<file path="config.mk">
export PLATFORM = ihp-sg13g2
export DESIGN_NAME = axi4lite_master_arbiter
export DESIGN_NICKNAME = d
export VERILOG_FILES = /design/src/rtl/axi4lite_arb_pkg.sv /design/src/rtl/rr_arbiter.sv /design/src/rtl/axi4lite_master_arbiter.sv
export SDC_FILE = /design/constraint.sdc
export NUM_CORES = 1
export LEC_CHECK = 0
export ABC_AREA = 0
export BUFFER_PORTS_ARGS = -buffer_cell sg13g2_buf_2
export CAP_MARGIN = 20
export CORE_ASPECT_RATIO = 0.75
export CORE_MARGIN = 20
export CORE_UTILIZATION = 30
export CTS_BUF_LIST = sg13g2_buf_4
export CTS_CLUSTER_DIAMETER = 50
export DETAILED_ROUTE_END_ITERATION = 10
export GPL_TIMING_DRIVEN = 0
export PLACE_DENSITY = 0.66
export SLEW_MARGIN = 20
export SYNTH_ARGS = -nofsm -noshare
export SYNTH_HDL_FRONTEND = slang
export SYNTH_SLANG_ARGS = --single-unit
</file>
<file path="constraint.sdc">
create_clock -name ACLK -period 2.5 [get_ports ACLK]
set_input_delay 0.5 -clock ACLK [delete_from_list [all_inputs] [get_ports ACLK]]
set_output_delay 0.5 -clock ACLK [all_outputs]
set_load 0.005 [all_outputs]
</file>
<file path="src/rtl/axi4lite_arb_pkg.sv">
// Shared types and constants for the AXI4-Lite master arbiter.
package axi4lite_arb_pkg;

   typedef enum logic [2:0] {
      IDLE,
      WRITE,
      WR_RESP,
      READ,
      RD_DATA
   } arb_state_t;

   localparam logic [1:0] RESP_OKAY    = 2'b00;
   localparam logic [1:0] RESP_SLVERR  = 2'b10;
   localparam logic [1:0] RESP_DECERR  = 2'b11;
   localparam logic [2:0] PROT_DEFAULT = 3'b000;

   // Width of an index into n requesters (at least one bit).
   function automatic int unsigned idx_width(input int unsigned n);
      return (n > 1) ? $clog2(n) : 1;
   endfunction

endpackage

</file>
<file path="src/rtl/rr_arbiter.sv">
// Combinational round-robin pick: first requester at or after ptr_i wins.
module rr_arbiter
   import axi4lite_arb_pkg::*;
#(
   parameter int unsigned N    = 2,
   parameter int unsigned IdxW = idx_width(N)
) (
   input  logic [N-1:0]    req_i,
   input  logic [IdxW-1:0] ptr_i,
   output logic [N-1:0]    gnt_o,
   output logic [IdxW-1:0] idx_o,
   output logic            valid_o
);

   int unsigned       pos;
   logic [IdxW-1:0]   cand;

   // Scan requesters starting at the pointer, wrapping once.
   always_comb begin
      gnt_o   = '0;
      idx_o   = '0;
      valid_o = 1'b0;
      pos     = 0;
      cand    = '0;
      for (int unsigned k = 0; k < N; k++) begin
         pos = 32'(ptr_i) + k;
         if (pos >= N) pos = pos - N;
         cand = IdxW'(pos);
         if (!valid_o && req_i[cand]) begin
            gnt_o[cand] = 1'b1;
            idx_o       = cand;
            valid_o     = 1'b1;
         end
      end
   end

endmodule

</file>
<file path="src/rtl/axi4lite_master_arbiter.sv">
// Round-robin sharing of one AXI4-Lite master port among NUM_REQ clients,
// one outstanding transaction at a time.
module axi4lite_master_arbiter
   import axi4lite_arb_pkg::*;
#(
   parameter int unsigned NUM_REQ    = 2,
   parameter int unsigned ADDR_WIDTH = 32,
   parameter int unsigned DATA_WIDTH = 32,
   parameter int unsigned STRB_WIDTH = DATA_WIDTH / 8
) (
   input  logic                          ACLK,
   input  logic                          ARESETN,
   input  logic [NUM_REQ-1:0]            req_valid,
   input  logic [NUM_REQ-1:0]            req_write,
   input  logic [NUM_REQ*ADDR_WIDTH-1:0] req_addr,
   input  logic [NUM_REQ*DATA_WIDTH-1:0] req_wdata,
   input  logic [NUM_REQ*STRB_WIDTH-1:0] req_wstrb,
   output logic [NUM_REQ-1:0]            req_ready,
   output logic [NUM_REQ-1:0]            rsp_valid,
   output logic [DATA_WIDTH-1:0]         rsp_rdata,
   output logic [1:0]                    rsp_resp,
   output logic [ADDR_WIDTH-1:0]         m_axi_awaddr,
   output logic [2:0]                    m_axi_awprot,
   output logic                          m_axi_awvalid,
   input  logic                          m_axi_awready,
   output logic [DATA_WIDTH-1:0]         m_axi_wdata,
   output logic [STRB_WIDTH-1:0]         m_axi_wstrb,
   output logic                          m_axi_wvalid,
   input  logic                          m_axi_wready,
   input  logic [1:0]                    m_axi_bresp,
   input  logic                          m_axi_bvalid,
   output logic                          m_axi_bready,
   output logic [ADDR_WIDTH-1:0]         m_axi_araddr,
   output logic [2:0]                    m_axi_arprot,
   output logic                          m_axi_arvalid,
   input  logic                          m_axi_arready,
   input  logic [DATA_WIDTH-1:0]         m_axi_rdata,
   input  logic [1:0]                    m_axi_rresp,
   input  logic                          m_axi_rvalid,
   output logic                          m_axi_rready
);

   localparam int unsigned IdxW = idx_width(NUM_REQ);

   arb_state_t              state_q, state_d;
   logic [IdxW-1:0]         ptr_q, ptr_d;
   logic [IdxW-1:0]         gnt_idx_q, gnt_idx_d;
   logic [ADDR_WIDTH-1:0]   addr_q, addr_d;
   logic [DATA_WIDTH-1:0]   wdata_q, wdata_d;
   logic [STRB_WIDTH-1:0]   wstrb_q, wstrb_d;
   logic                    awvalid_q, awvalid_d;
   logic                    wvalid_q, wvalid_d;
   logic                    bready_q, bready_d;
   logic                    arvalid_q, arvalid_d;
   logic                    rready_q, rready_d;
   logic [NUM_REQ-1:0]      rsp_valid_q, rsp_valid_d;
   logic [DATA_WIDTH-1:0]   rsp_rdata_q, rsp_rdata_d;
   logic [1:0]              rsp_resp_q, rsp_resp_d;

   logic [NUM_REQ-1:0]      arb_gnt;
   logic [IdxW-1:0]         arb_idx;
   logic                    arb_valid;
   logic                    grant_en;

   rr_arbiter #(
      .N    (NUM_REQ),
      .IdxW (IdxW)
   ) u_rr_arbiter (
      .req_i   (req_valid),
      .ptr_i   (ptr_q),
      .gnt_o   (arb_gnt),
      .idx_o   (arb_idx),
      .valid_o (arb_valid)
   );

   // Hold off re-grant during the rsp_valid cycle so responses never overlap a grant.
   assign grant_en  = (state_q == IDLE) && arb_valid && !(|rsp_valid_q);
   // Gated by reset so a client holding req_valid never sees a grant while in reset.
   assign req_ready = (grant_en && ARESETN) ? arb_gnt : '0;

   // Next-state: arbitration, AXI channel sequencing and response capture.
   always_comb begin
      state_d     = state_q;
      ptr_d       = ptr_q;
      gnt_idx_d   = gnt_idx_q;
      addr_d      = addr_q;
      wdata_d     = wdata_q;
      wstrb_d     = wstrb_q;
      awvalid_d   = awvalid_q;
      wvalid_d    = wvalid_q;
      bready_d    = bready_q;
      arvalid_d   = arvalid_q;
      rready_d    = rready_q;
      rsp_valid_d = '0;
      rsp_rdata_d = rsp_rdata_q;
      rsp_resp_d  = rsp_resp_q;
      unique case (state_q)
         IDLE: begin
            if (grant_en) begin
               gnt_idx_d = arb_idx;
               ptr_d     = (arb_idx == IdxW'(NUM_REQ - 1)) ? '0 : arb_idx + IdxW'(1);
               addr_d    = req_addr[32'(arb_idx) * ADDR_WIDTH +: ADDR_WIDTH];
               wdata_d   = req_wdata[32'(arb_idx) * DATA_WIDTH +: DATA_WIDTH];
               wstrb_d   = req_wstrb[32'(arb_idx) * STRB_WIDTH +: STRB_WIDTH];
               if (req_write[arb_idx]) begin
                  awvalid_d = 1'b1;
                  wvalid_d  = 1'b1;
                  state_d   = WRITE;
               end else begin
                  arvalid_d = 1'b1;
                  state_d   = READ;
               end
            end
         end
         WRITE: begin
            // AW and W retire independently; move on once both have handshaken.
            if (awvalid_q && m_axi_awready) awvalid_d = 1'b0;
            if (wvalid_q && m_axi_wready)   wvalid_d  = 1'b0;
            if (!awvalid_d && !wvalid_d) begin
               bready_d = 1'b1;
               state_d  = WR_RESP;
            end
         end
         WR_RESP: begin
            if (m_axi_bvalid) begin
               bready_d               = 1'b0;
               rsp_valid_d[gnt_idx_q] = 1'b1;
               rsp_resp_d             = m_axi_bresp;
               rsp_rdata_d            = '0;
               state_d                = IDLE;
            end
         end
         READ: begin
            if (m_axi_arready) begin
               arvalid_d = 1'b0;
               rready_d  = 1'b1;
               state_d   = RD_DATA;
            end
         end
         RD_DATA: begin
            if (m_axi_rvalid) begin
               rready_d               = 1'b0;
               rsp_valid_d[gnt_idx_q] = 1'b1;
               rsp_rdata_d            = m_axi_rdata;
               rsp_resp_d             = m_axi_rresp;
               state_d                = IDLE;
            end
         end
         default: state_d = IDLE;
      endcase
   end

   // State and registered outputs; reset abandons any transaction in flight.
   always_ff @(posedge ACLK or negedge ARESETN) begin
      if (!ARESETN) begin
         state_q     <= IDLE;
         ptr_q       <= '0;
         gnt_idx_q   <= '0;
         addr_q      <= '0;
         wdata_q     <= '0;
         wstrb_q     <= '0;
         awvalid_q   <= 1'b0;
         wvalid_q    <= 1'b0;
         bready_q    <= 1'b0;
         arvalid_q   <= 1'b0;
         rready_q    <= 1'b0;
         rsp_valid_q <= '0;
         rsp_rdata_q <= '0;
         rsp_resp_q  <= RESP_OKAY;
      end else begin
         state_q     <= state_d;
         ptr_q       <= ptr_d;
         gnt_idx_q   <= gnt_idx_d;
         addr_q      <= addr_d;
         wdata_q     <= wdata_d;
         wstrb_q     <= wstrb_d;
         awvalid_q   <= awvalid_d;
         wvalid_q    <= wvalid_d;
         bready_q    <= bready_d;
         arvalid_q   <= arvalid_d;
         rready_q    <= rready_d;
         rsp_valid_q <= rsp_valid_d;
         rsp_rdata_q <= rsp_rdata_d;
         rsp_resp_q  <= rsp_resp_d;
      end
   end

   assign rsp_valid     = rsp_valid_q;
   assign rsp_rdata     = rsp_rdata_q;
   assign rsp_resp      = rsp_resp_q;
   assign m_axi_awaddr  = addr_q;
   assign m_axi_awprot  = PROT_DEFAULT;
   assign m_axi_awvalid = awvalid_q;
   assign m_axi_wdata   = wdata_q;
   assign m_axi_wstrb   = wstrb_q;
   assign m_axi_wvalid  = wvalid_q;
   assign m_axi_bready  = bready_q;
   assign m_axi_araddr  = addr_q;
   assign m_axi_arprot  = PROT_DEFAULT;
   assign m_axi_arvalid = arvalid_q;
   assign m_axi_rready  = rready_q;

endmodule

</file>
=== After elaboration in Yosys (flattened, before gate mapping) ===
Index checks and enable logic that the tools add are counted.

* Shifts and indexed selects: 3
* Equality and inequality tests: 11
* Add/subtract/negate cells: 4
* Multiply operators: 0
* Mux-type cells: 56
* Reduce and logical (&&, ||, !) cells: 28
* Bitwise operators: 1
* Div/mod/pow operators: 0
* $lt $le $gt $ge: 9

{| class="wikitable"
|+ Operator list
! kind !! number
|-
| $shiftx A64 B7 Y32 || 2
|-
| $mux W32 || 2
|-
| $pmux W32 S2 || 1
|-
| $mux W1 || 29
|-
| $mux W2 || 8
|-
| $mux W3 || 5
|-
| $pmux W3 S5 || 1
|-
| $ne A2 B2 Y1 const B || 6
|-
| $reduce_and A3 Y1 || 4
|-
| $logic_and A1 B1 Y1 || 10
|-
| $pmux W1 S2 || 5
|-
| $reduce_bool A2 Y1 || 5
|-
| $lt A1 B2 Y1 const B || 4
|-
| $pmux W2 S2 || 2
|-
| $shiftx A8 B4 Y4 || 1
|-
| $eq A3 B2 Y1 const B || 2
|-
| $reduce_and A5 Y1 || 1
|-
| $logic_not A1 Y1 || 4
|-
| $reduce_and A4 Y1 || 1
|-
| $demux W1 S1 || 3
|-
| $eq A3 B1 Y1 const B || 1
|-
| $eq A3 B3 Y1 const B || 1
|-
| $ge A1 B1 Y1 const B || 3
|-
| $logic_not A3 Y1 || 1
|-
| 9 further kinds || 10
|}

* RAM bits: 0
* Word-level logic and storage cells: 126
* Memories: 0
* Output and inout port bits: 149
* Memory bits (read-only): 0
* Register bits after elaboration: 114
* Latch bits: 0

=== Depth between registers and ports, before layout ===
Gate-level depths: netlist of the first run.

* Depth after elaboration: 13
* Mapped depth: 7

=== Modules after synthesis ===
Synthesis of the first run repeated with hierarchy kept, for this count alone.

* Cells, all modules: 626
* Area total of the unflattened synthesis: 10,336.5 µm²

{| class="wikitable"
|+ By module, submodules not included
! module !! cells an instance !! instances !! area an instance (µm²)
|-
| axi4lite_master_arbiter || 620 || 1 || 10,287.5
|-
| rr_arbiter || 6 || 1 || 49.0
|}

=== Least setup slack after synthesis of the first run ===
OpenSTA, ideal clock, no wires.

* Path kind: input to output
* Start: in req_valid[0]
* End: out req_ready[0]
* Setup slack: 942 ps
* Path buffers: 3
* Stages on the path: 6
* Data arrival time: 1,058 ps
* Path through: inv_1 o21ai_1 buf_1 buf_8 buf_4 and4_1

* Longest elaborated chain between the ends: 10
* Elaborated cells on any way between the ends: 15

{| class="wikitable"
|+ RTL lines
! item !! line !! text
|-
| start: declaration || axi4lite_master_arbiter.sv:13 || <nowiki>input logic [NUM_REQ-1:0] req_valid,</nowiki>
|-
| $mux W1 (implied by the code) (2 in series) || rr_arbiter.sv:29 || <nowiki>if (!valid_o && req_i[cand]) begin</nowiki>
|-
| $mux W1 || rr_arbiter.sv:29 ||
|-
| $logic_not A1 Y1 || rr_arbiter.sv:29 ||
|-
| $logic_and A1 B1 Y1 || rr_arbiter.sv:29 ||
|-
| $mux W1 || rr_arbiter.sv:29 ||
|-
| $logic_and A1 B1 Y1 (2 in series) || axi4lite_master_arbiter.sv:77 || <nowiki>assign grant_en = (state_q == IDLE) && arb_valid && !(|rsp_valid_q);</nowiki>
|-
| $logic_and A1 B1 Y1 || axi4lite_master_arbiter.sv:79 || <nowiki>assign req_ready = (grant_en && ARESETN) ? arb_gnt : '0;</nowiki>
|-
| $mux W2 * || axi4lite_master_arbiter.sv:79 ||
|-
| end: declaration || axi4lite_master_arbiter.sv:18 || <nowiki>output logic [NUM_REQ-1:0] req_ready,</nowiki>
|}

Every way passes the cells marked *; elsewhere a longest branch is shown, timed or not. The select of a mux whose other input is x is not followed.

=== Final worst setup path of the first run ===
* Start: reg state_q[1]
* End: out req_ready[0]

* Longest elaborated chain between the ends: 5

{| class="wikitable"
|+ RTL lines
! item !! line !! text
|-
| start: declaration || axi4lite_master_arbiter.sv:45 || <nowiki>arb_state_t state_q, state_d;</nowiki>
|-
| start signal: assignment || axi4lite_master_arbiter.sv:171 || <nowiki>state_q <= state_d;</nowiki>
|-
| $logic_not A3 Y1 || axi4lite_master_arbiter.sv:77 ||
|-
| $logic_and A1 B1 Y1 (2 in series) || axi4lite_master_arbiter.sv:77 ||
|-
| $logic_and A1 B1 Y1 || axi4lite_master_arbiter.sv:79 ||
|-
| $mux W2 || axi4lite_master_arbiter.sv:79 ||
|}

Every way passes these cells.

==> results of run 1 <==
state kept, by name, indices dropped and copies added, names as in the netlist:
name and count:
state_q 3, m_axi_rready 1, m_axi_bready 1, rsp_rdata 32
m_axi_awvalid 1, m_axi_wdata 32, m_axi_araddr 32, rsp_valid 2
gnt_idx_q 1, rsp_resp 2, ptr_q 1, m_axi_wvalid 1
m_axi_arvalid 1, m_axi_wstrb 4
worst reg2reg max path: cells and delay by family (launching register included):
kind                   cells  stage delay (ps)
muxes                      1              240
DFF                        1              180
buffers and inverters      6              680
and+or+nand+nor            2              320
stage by stage:
stage,cells,utilization
floorplan,482,-
global placement,807,0.402
detailed placement,856,0.413
CTS,919,0.437
global route,920,0.437
finish,920,0.437
Yosys cell counts (3+ instances only):
library cell	number	area share
nor2b_1	3	0.0026
nor2_1	4	0.0028
mux2_1	83	0.15
inv_1	12	0.0063
buf_2	7	0.0061
o21ai_1	40	0.035
nand2_1	69	0.048
buf_1	40	0.028
buf_4	12	0.017
mux2_2	60	0.12
dfrbpq_1	114	0.54
nand2b_1	3	0.0026
buf_8	9	0.021
area by class of cell:
type                            count  area [um2]
Inverter                           12        65.3
Timing Repair Buffer              375        3330
Buffer                             70         831
Clock inverter                     14        76.2
Sequential cell                   114        5580
Tie cell                            6        43.5
Clock buffer                       49         711
Multi-Input combinational cell    280        3860
Fill cell                        2015       18700
how the worst max path moves through the flow:
stage,to,slack [ps],cells after the start
2_1_floorplan,req_ready[0],940,6
3_3_place_gp,req_ready[0],-260,3
3_5_place_dp,req_ready[0],-5,9
4_1_cts,req_ready[0],20,10
5_1_grt,req_ready[0],70,10
6_report,req_ready[0],240,10
metal layers:
| metal | share of wire | up-vias | track usage |
|---|---|---|---|
| Metal5 | 0 | - | 0 |
| Metal4 | 0.0082 | 0 | 0.000436 |
| Metal2 | 0.52 | 2287 | 0.177 |
| Metal1 | - | 2560 | - |
| Metal3 | 0.47 | 43 | 0.128 |
where the power goes:
group / switching, uW / internal (uW) / total, uW
sequential: 273 / 3470 / 3740
clock: 530 / 729 / 1260
combinational: 1030 / 1760 / 2790
cell usage in the layout (no fill, tap or decap), types with 2 or more instances in the layout:
master and count:
buf_1 86, buf_16 2, a221oi_1 2, mux2_1 83
tielo 6, nand2b_1 3, buf_8 10, nand2_1 69
o21ai_1 40, nor2_1 4, mux2_2 60, a21oi_1 2
dfrbpq_1 114, buf_2 335, nand3b_1 2, nor3_1 2
nor2b_1 3, nand3_1 2, inv_1 26, a22oi_1 2
buf_4 61
what timing repair did:
item / in CTS / in global routing
setup buffers: 0 / 1
hold buffers: 0 / 0
setup endpoints to repair: 1 / 1
pin swaps: 0 / 1
resized for setup: 3 / 3
logic make-up (layout without fill, tap and decap cells):
family / Yosys count / count (layout) / synth area share
buffers and inverters: 82 / 520 / 0.0866
DFF: 114 / 114 / 0.540
and+or+nand+nor: 90 / 90 / 0.0689
AOI/OAI and AO/OA: 47 / 47 / 0.0429
muxes: 143 / 143 / 0.261
other: 1 / 6 / 0.000701
==> impl_metrics.tcl, run 1 <==
set metrics [dict create \
    final_area_um2 14500 \
    boundaryPins 332 \
    antenna-diode-count 0 \
    power_density_nw_per_um2 537 \
    place_ws_ps -5.01 \
    clock.fmax_mhz 443 \
    endpoint_kind "output port" \
    leakagePower_uw 1.27 \
    h-tree-depth 5 \
    dr.pass1.iters 4 \
    reg2reg_to "m_axi_wdata[27]$_DFFE_PN0P_" \
    insertion_delay_ps 390 \
    rr_startpoint "state_q[1]$_DFFE_PN0P_" \
    overflow 0 \
    grt_pass1_wl_um 41900 \
    maxCapViolations 0 \
    setup_violations 0 \
    outcome "complete, but fails checks" \
    relSlewSlack 0.899 \
    crit_family "buffers and inverters" \
    clkSinkCount 114 \
    crit_buf_inv 7 \
    critical_path_class "reg -> out" \
    max-clock-path-buffers 3 \
    synth_cell_type_count 27 \
    worstPathRequired_ps 2000 \
    whs_endpoint "rsp_valid[0]$_DFF_PN0_" \
    area_growth_pct 40.2 \
    tap_cells 0 \
    critPathLaunchType "flop" \
    wl_um 29600 \
    yosysWarnings 1 \
    port_buffers 325 \
    seq_area_frac_synth 0.540 \
    min_path_type "reg -> reg" \
    die_h_um 201 \
    synth_cells 477 \
    synth-main-ff-cell "dfrbpq_1" \
    dieArea_um2 51100 \
    fin_crit_sh 0.903 \
    ant_nets 0 \
    rrSetupSlack_ps 950 \
    rsz0062_at_grt "false" \
    core_area_um2 33200 \
    synth-seq-cells 114 \
    period_needed_ps 2260 \
    fp-row-count 41 \
    fin_hold_ws_ps 264 \
    viasPerCell 5.32 \
    syn_area_per_cell_um2 21.7 \
    grt_use_total 0.0750 \
    violations "fanout limit" \
    fin_ws_ps 242 \
    power_uw 7780 \
    tightest_slew_ps 253 \
    drive_gt1_frac 0.511 \
    fin_tns_setup_ps 0 \
    dpl_cell_area_um2 13700 \
    cts_buffers 49 \
    antenna_found_initial 0 \
    hold_path_depth 1 \
    hold_path_startpoint "gnt_idx_q$_DFFE_PN0P_" \
    hpwl_um 24600 \
    gp_congestion 0.623 \
    cp_slowest_cell "and3_2" \
    drt-metal2-wl_um 15500 \
    final_max_slew_viol_count 0 \
    cp_cell_sequence "buf_8, buf_2, nor4_2, and3_2, buf_16, buf_8, buf_16, buf_2, and4_1, buf_2" \
    grt_max_degree 17 \
    worstPathArrival_ps 1760 \
    num_vias 4890 \
    die_w_um 254 \
    critPathLaunch "state_q[1]$_DFFE_PN0P_" \
    first_iter_violations 135 \
    ir_drop_mv 7.13 \
    first_global_vias 5472 \
    netlist_area_um2 10300 \
    hold_viol_final 0 \
    drc 0 \
    dr_wl_metal3_um 13800 \
    crit_top_cell "buf_2" \
    initial_core_util 0.312 \
    reg2reg_depth 9 \
    crit_path_max_incr_delay_ps 200 \
    skew_ps 15.4 \
    clkTransAtPathRegs_ps 40 \
    wl_per_cell_um 32.1 \
    drv_fanout 1 \
    fin_nets 1091 \
    crit_path_max_fanout 8 \
    clock-root-buffer "buf_4" \
    cts_tree "done" \
    wl_metal4_um 243 \
]
No activity file was read; power rests on OpenSTA's default activity.
==> run 2, diff against run 1 <==
--- a/config.mk
+++ b/config.mk
@@ -15,7 +15,8 @@
 export CTS_CLUSTER_DIAMETER = 50
 export DETAILED_ROUTE_END_ITERATION = 10
 export GPL_TIMING_DRIVEN = 0
-export PLACE_DENSITY = 0.66
+export PLACE_DENSITY = 0.62
+export REMOVE_ABC_BUFFERS = 1
 export SLEW_MARGIN = 20
 export SYNTH_ARGS = -nofsm -noshare
 export SYNTH_HDL_FRONTEND = slang
==> run 2 against run 1 <==
Compared with the run above:
- the run still ends with fanout limit unresolved
- clock skew decreased by 1.1 ps
- die area did not move
- non-clock buffer count fell by 58
- first-iteration DRC count rose by 6.7%
- sequential share of layout area grew 2.1 points
- routed wire length increased by 0.14%
- sequential power hardly changed
- sequential cell count unchanged
- cell count fell by 6.3%
- power decreased by 4.7%
- global-route usage fell by 0.072 points
- critical path type unchanged
- critical endpoint unchanged
==> impl_metrics.tcl, run 2 (synthesis gave the netlist of run 1 again) <==
set metrics [dict create \
    outcome "complete, but fails checks" \
    violations "fanout limit" \
    cts_buffers 49 \
    tap_cells 0 \
    stdcell_count 862 \
    worstPathArrival_ps 1810 \
    h-tree-depth 5 \
    grt_pass1_wl_um 41800 \
    grt_max_degree 17 \
    final_util 0.414 \
    die_h_um 201 \
    gp_congestion 0.599 \
    cp_cell_sequence "nor4_2, and3_2, buf_2, buf_2, buf_2, and4_1, buf_2" \
    core_area_um2 33200 \
    fin_nets 1033 \
    rsz0062_at_grt "false" \
    first_iter_violations 144 \
    crit_path_max_fanout 8 \
    drive_gt1_frac 0.510 \
    dieArea_um2 51100 \
    crit_family "buffers and inverters" \
    final_cell_mix "329 x buf_2, 114 x dfrbpq_1, 83 x mux2_1" \
    use_metal2 0.189 \
    fin_crit_sh 0.925 \
    cp_slowest_cell "dfrbpq_1" \
    dr.pass1.iters 4 \
    insertion_delay_ps 380 \
    die_w_um 254 \
    area_growth_pct 32.8 \
    wl_per_cell_um 34.3 \
    fp-row-count 41 \
    num_vias 4647 \
    period_needed_ps 2310 \
    critPathLaunchType "flop" \
    hpwl_um 24300 \
    leakagePower_uw 1.30 \
    clkTransAtPathRegs_ps 40 \
    boundaryPins 332 \
    crit_top_cell "buf_2" \
    setup_violations 0 \
    port_buffers 325 \
    tightest_slew_ps 307 \
    grt_use_metal3 0.117 \
    ir_drop_mv 5.00 \
    crit_buf_inv 4 \
    fin_tns_setup_ps 0 \
    drv_fanout 1 \
    skew_ps 14.3 \
    grt_use_metal4 0 \
    dp_cells 798 \
    crit_path_max_incr_delay_ps 230 \
    endpoint_kind "output port" \
    postCtsHoldBufs 0 \
    antenna_found_initial 0 \
    hold_viol_final 0 \
    power_density_nw_per_um2 540 \
    grt_use_total 0.0743 \
    grt-busiest-layer "Metal2" \
    final_max_slew_viol_count 0 \
    wl_um 29600 \
    clkSinkCount 114 \
    final_common_cell "buf_2" \
    critical_path_class "reg -> out" \
    relSlewSlack 0.877 \
    drc 0 \
    initial_core_util 0.312 \
    ant_nets 0 \
    antenna-diode-count 0 \
    worstPathRequired_ps 2000 \
    maxCapViolations 0 \
    fin_hold_ws_ps 264 \
    first_global_vias 5132 \
    cts_tree "done" \
    viasPerCell 5.39 \
    max-clock-path-buffers 3 \
    clock.fmax_mhz 432 \
    clock-root-buffer "buf_4" \
    overflow 0 \
    min_path_type "reg -> reg" \
]
run 2: changes by cell type in the layout (fill, tap and decap cells not counted), sizes merged:
cell  previous run  this run
buf            494       436
run 2: metrics by stage:
step           instance area (um2)  total power [uW]  setup slack [ps]
2_1_floorplan                 9550              5100             -1600
3_3_place_gp                 12500              6360             -3040
3_5_place_dp                 12900              6210              -104
4_1_cts                      13700              7490              84.7
5_1_grt                      13700              7810              21.8
6_report                     13700              7420               188
run 2: layout make-up:
class	instances	area, um2
Inverter	12	65.3
Fill cell	2054	19400
Sequential cell	114	5580
Timing Repair Buffer	387	3410
Tie cell	6	43.5
Clock buffer	49	711
Multi-Input combinational cell	280	3860
Clock inverter	14	76.2
run 2: repair_timing:
action,4_1_cts,5_1_grt
setup buffers,1,0
endpoints found under the setup margin,1,1
gates resized for setup,3,1
pin swaps,1,0
cloned,0,0
run 2: worst paths after layout:
check | cells past startpoint | from | slack [ps] | endpoint
setup / recovery | 7 | state_q[2]$_DFFE_PN0P_ | 190 | req_ready[0]
hold / removal | 1 | gnt_idx_q$_DFFE_PN0P_ | 260 | rsp_valid[0]$_DFF_PN0_
setup reg to reg | 7 | ptr_q$_DFFE_PN0P_ | 740 | m_axi_wdata[21]$_DFFE_PN0P_
hold reg to reg | 1 | gnt_idx_q$_DFFE_PN0P_ | 260 | rsp_valid[0]$_DFF_PN0_
max in group asynchronous | 5 | ARESETN | 1210 | ptr_q$_DFFE_PN0P_
min in group asynchronous | 3 | ARESETN | 630 | m_axi_wdata[21]$_DFFE_PN0P_
run 2: report_power, final:
| part | switching (uW) | internal [uW] |
|---|---|---|
| Combinational | 961 | 1450 |
| Sequential | 277 | 3470 |
| Clock | 537 | 730 |
| Total | 1770 | 5640 |
run 2: worst register-to-register path, delay by kind of cell (launching register included):
family	cells	stage delay (ps)
AO/OA/AOI/OAI	1	120
buffers and inverters	4	980
flip-flops	1	180
multiplexers	2	370
run 2: layer usage:
layer,vias up,wire [um]
Metal5,-,0
Metal1,2443,-
Metal4,0,79
Metal3,15,12500
Metal2,2189,17100
==> run 3, diff against run 2 <==
--- a/config.mk
+++ b/config.mk
@@ -12,10 +12,11 @@
 export CORE_MARGIN = 20
 export CORE_UTILIZATION = 30
 export CTS_BUF_LIST = sg13g2_buf_4
-export CTS_CLUSTER_DIAMETER = 50
+export CTS_CLUSTER_DIAMETER = 60
 export DETAILED_ROUTE_END_ITERATION = 10
 export GPL_TIMING_DRIVEN = 0
 export PLACE_DENSITY = 0.62
+export RECOVER_POWER = 50
 export REMOVE_ABC_BUFFERS = 1
 export SLEW_MARGIN = 20
 export SYNTH_ARGS = -nofsm -noshare
==> run 3 against run 2 <==
Compared with the run above:
- the run still ends with fanout limit unresolved
- global-route usage is the same
- design area shrank 1.3%
- setup slack lost 1.0 ps
- register-to-register slack is essentially flat
- clock power is essentially flat
- sequential power is essentially flat
- sequential cell count is the same
- critical endpoint unchanged
- largest cell class unchanged
==> impl_metrics.tcl, run 3 (synthesis gave the netlist of run 1 again) <==
set metrics [dict create \
    outcome "complete, but fails checks" \
    violations "fanout limit" \
    ant_nets 0 \
    leakagePower_uw 1.30 \
    dr.pass1.iters 4 \
    gp_congestion 0.599 \
    cp_cell_sequence "nor4_2, and3_2, buf_2, buf_2, buf_2, and4_1, buf_2" \
    min_path_type "reg -> reg" \
    setup_violations 0 \
    drv_fanout 1 \
    fp-row-count 41 \
    whs_endpoint "rsp_valid[0]$_DFF_PN0_" \
    fin_nets 1033 \
    final_area_um2 13600 \
    wl_um 29500 \
    seq_area_um2 5580 \
    die_h_um 201 \
    grt_pass1_wl_um 41800 \
    rsz0062_at_grt "false" \
    clkTransAtPathRegs_ps 40 \
    worstPathRequired_ps 2000 \
    ir_drop_mv 3.58 \
    skew_ps 14.1 \
    hold_path_startpoint "gnt_idx_q$_DFFE_PN0P_" \
    reg2reg_depth 7 \
    antenna-diode-count 0 \
    tap_cells 0 \
    cp_slowest_cell "dfrbpq_1" \
    drive_gt1_frac 0.398 \
    cts_buffers 49 \
    rrSetupSlack_ps 730 \
    area_growth_pct 31.1 \
    tightest_slew_ps 304 \
    dpl_cell_area_um2 12900 \
    hold_path_depth 1 \
    period_needed_ps 2310 \
    drc 0 \
    hold_viol_final 0 \
    rr_startpoint "ptr_q$_DFFE_PN0P_" \
    crit_top_cell "buf_2" \
    reg2reg_to "m_axi_wdata[21]$_DFFE_PN0P_" \
    endpoint_kind "output port" \
    worstPathArrival_ps 1810 \
    crit_path_max_fanout 8 \
    clkSinkCount 114 \
    grt_use_total 0.0743 \
    fin_crit_sh 0.925 \
    power_density_nw_per_um2 537 \
    first_iter_violations 166 \
    die_w_um 254 \
    overflow 0 \
    maxCapViolations 0 \
    insertion_delay_ps 380 \
    final_cell_mix "232 x buf_2, 155 x buf_1, 114 x dfrbpq_1" \
    crit_path_max_incr_delay_ps 230 \
    core_area_um2 33200 \
    fillers 2090 \
    initial_core_util 0.312 \
    clock.fmax_mhz 432 \
    power_uw 7290 \
    port_buffers 325 \
    cts_tree "done" \
    h-tree-depth 5 \
    critPathLaunchType "flop" \
    relSlewSlack 0.879 \
    first_global_vias 5132 \
    wl_per_cell_um 34.2 \
    clock-root-buffer "buf_4" \
    postCtsHoldBufs 0 \
    multi_input_area_um2 3860 \
    fin_hold_ws_ps 264 \
    critical_path_class "reg -> out" \
    grt_max_degree 17 \
    hpwl_um 24300 \
    antenna_found_initial 0 \
    num_vias 4658 \
    viasPerCell 5.40 \
    dieArea_um2 51100 \
    final_max_slew_viol_count 0 \
    boundaryPins 332 \
    final_common_cell "buf_2" \
    max-clock-path-buffers 3 \
]
==> run 3: worst max-delay path: cells and delay by family, from the launching register on <==
family                 cells  cell delay [ps]
buffers and inverters      4              630
and+or+nand+nor            3              570
DFF                        1              230
==> run 3: worst max-delay path by stage <==
stage | startpoint | to | depth (start not counted)
after floorplan | req_valid[0] | req_ready[0] | 3
after global placement | req_valid[0] | req_ready[0] | 5
after detailed placement | req_valid[0] | req_ready[0] | 8
after CTS | state_q[2]$_DFFE_PN0P_ | req_ready[0] | 7
after global routing | state_q[2]$_DFFE_PN0P_ | req_ready[0] | 7
final | state_q[2]$_DFFE_PN0P_ | req_ready[0] | 7
==> run 3: cell type report <==
| type | instances | share of cell area |
|---|---|---|
| sequential | 114 | 0.411 |
| multi-input combinational | 280 | 0.284 |
| timing repair buffer | 387 | 0.238 |
| clock buffer | 49 | 0.0524 |
| clock inverter | 14 | 0.00561 |
| inverter | 12 | 0.00481 |
| tie | 6 | 0.00321 |
==> run 3: timing repair <==
item,CTS,global route
pin swaps,1,0
resized for setup,3,1
setup buffers,1,0
endpoints found under the setup margin,1,1
==> run 3: where the power goes <==
group	internal, uW	total [uW]	switching (uW)
registers	3460	3730	269
clock network	730	1270	539
logic	1330	2280	954
==> run 3: metrics by stage <==
| stage | utilization | instances | setup TNS, ps | worst slack, ps |
|---|---|---|---|---|
| 6_report | 0.409 | 862 | 0 | 187 |
| 3_5_place_dp | 0.390 | 798 | -104 | -104 |
| 4_1_cts | 0.414 | 862 | 0 | 84.7 |
| 5_1_grt | 0.409 | 862 | 0 | 21.8 |
| 2_1_floorplan | - | 412 | -102900 | -1600 |
| 3_3_place_gp | 0.377 | 737 | -213440 | -3040 |
==> run 3: per-layer routing <==
layer | global-route usage | up-vias | wire length, um
Metal5 | 0 | - | 0
Metal4 | 0 | 0 | 196
Metal3 | 0.117 | 24 | 12400
Metal2 | 0.189 | 2193 | 16800
Metal1 | - | 2441 | -
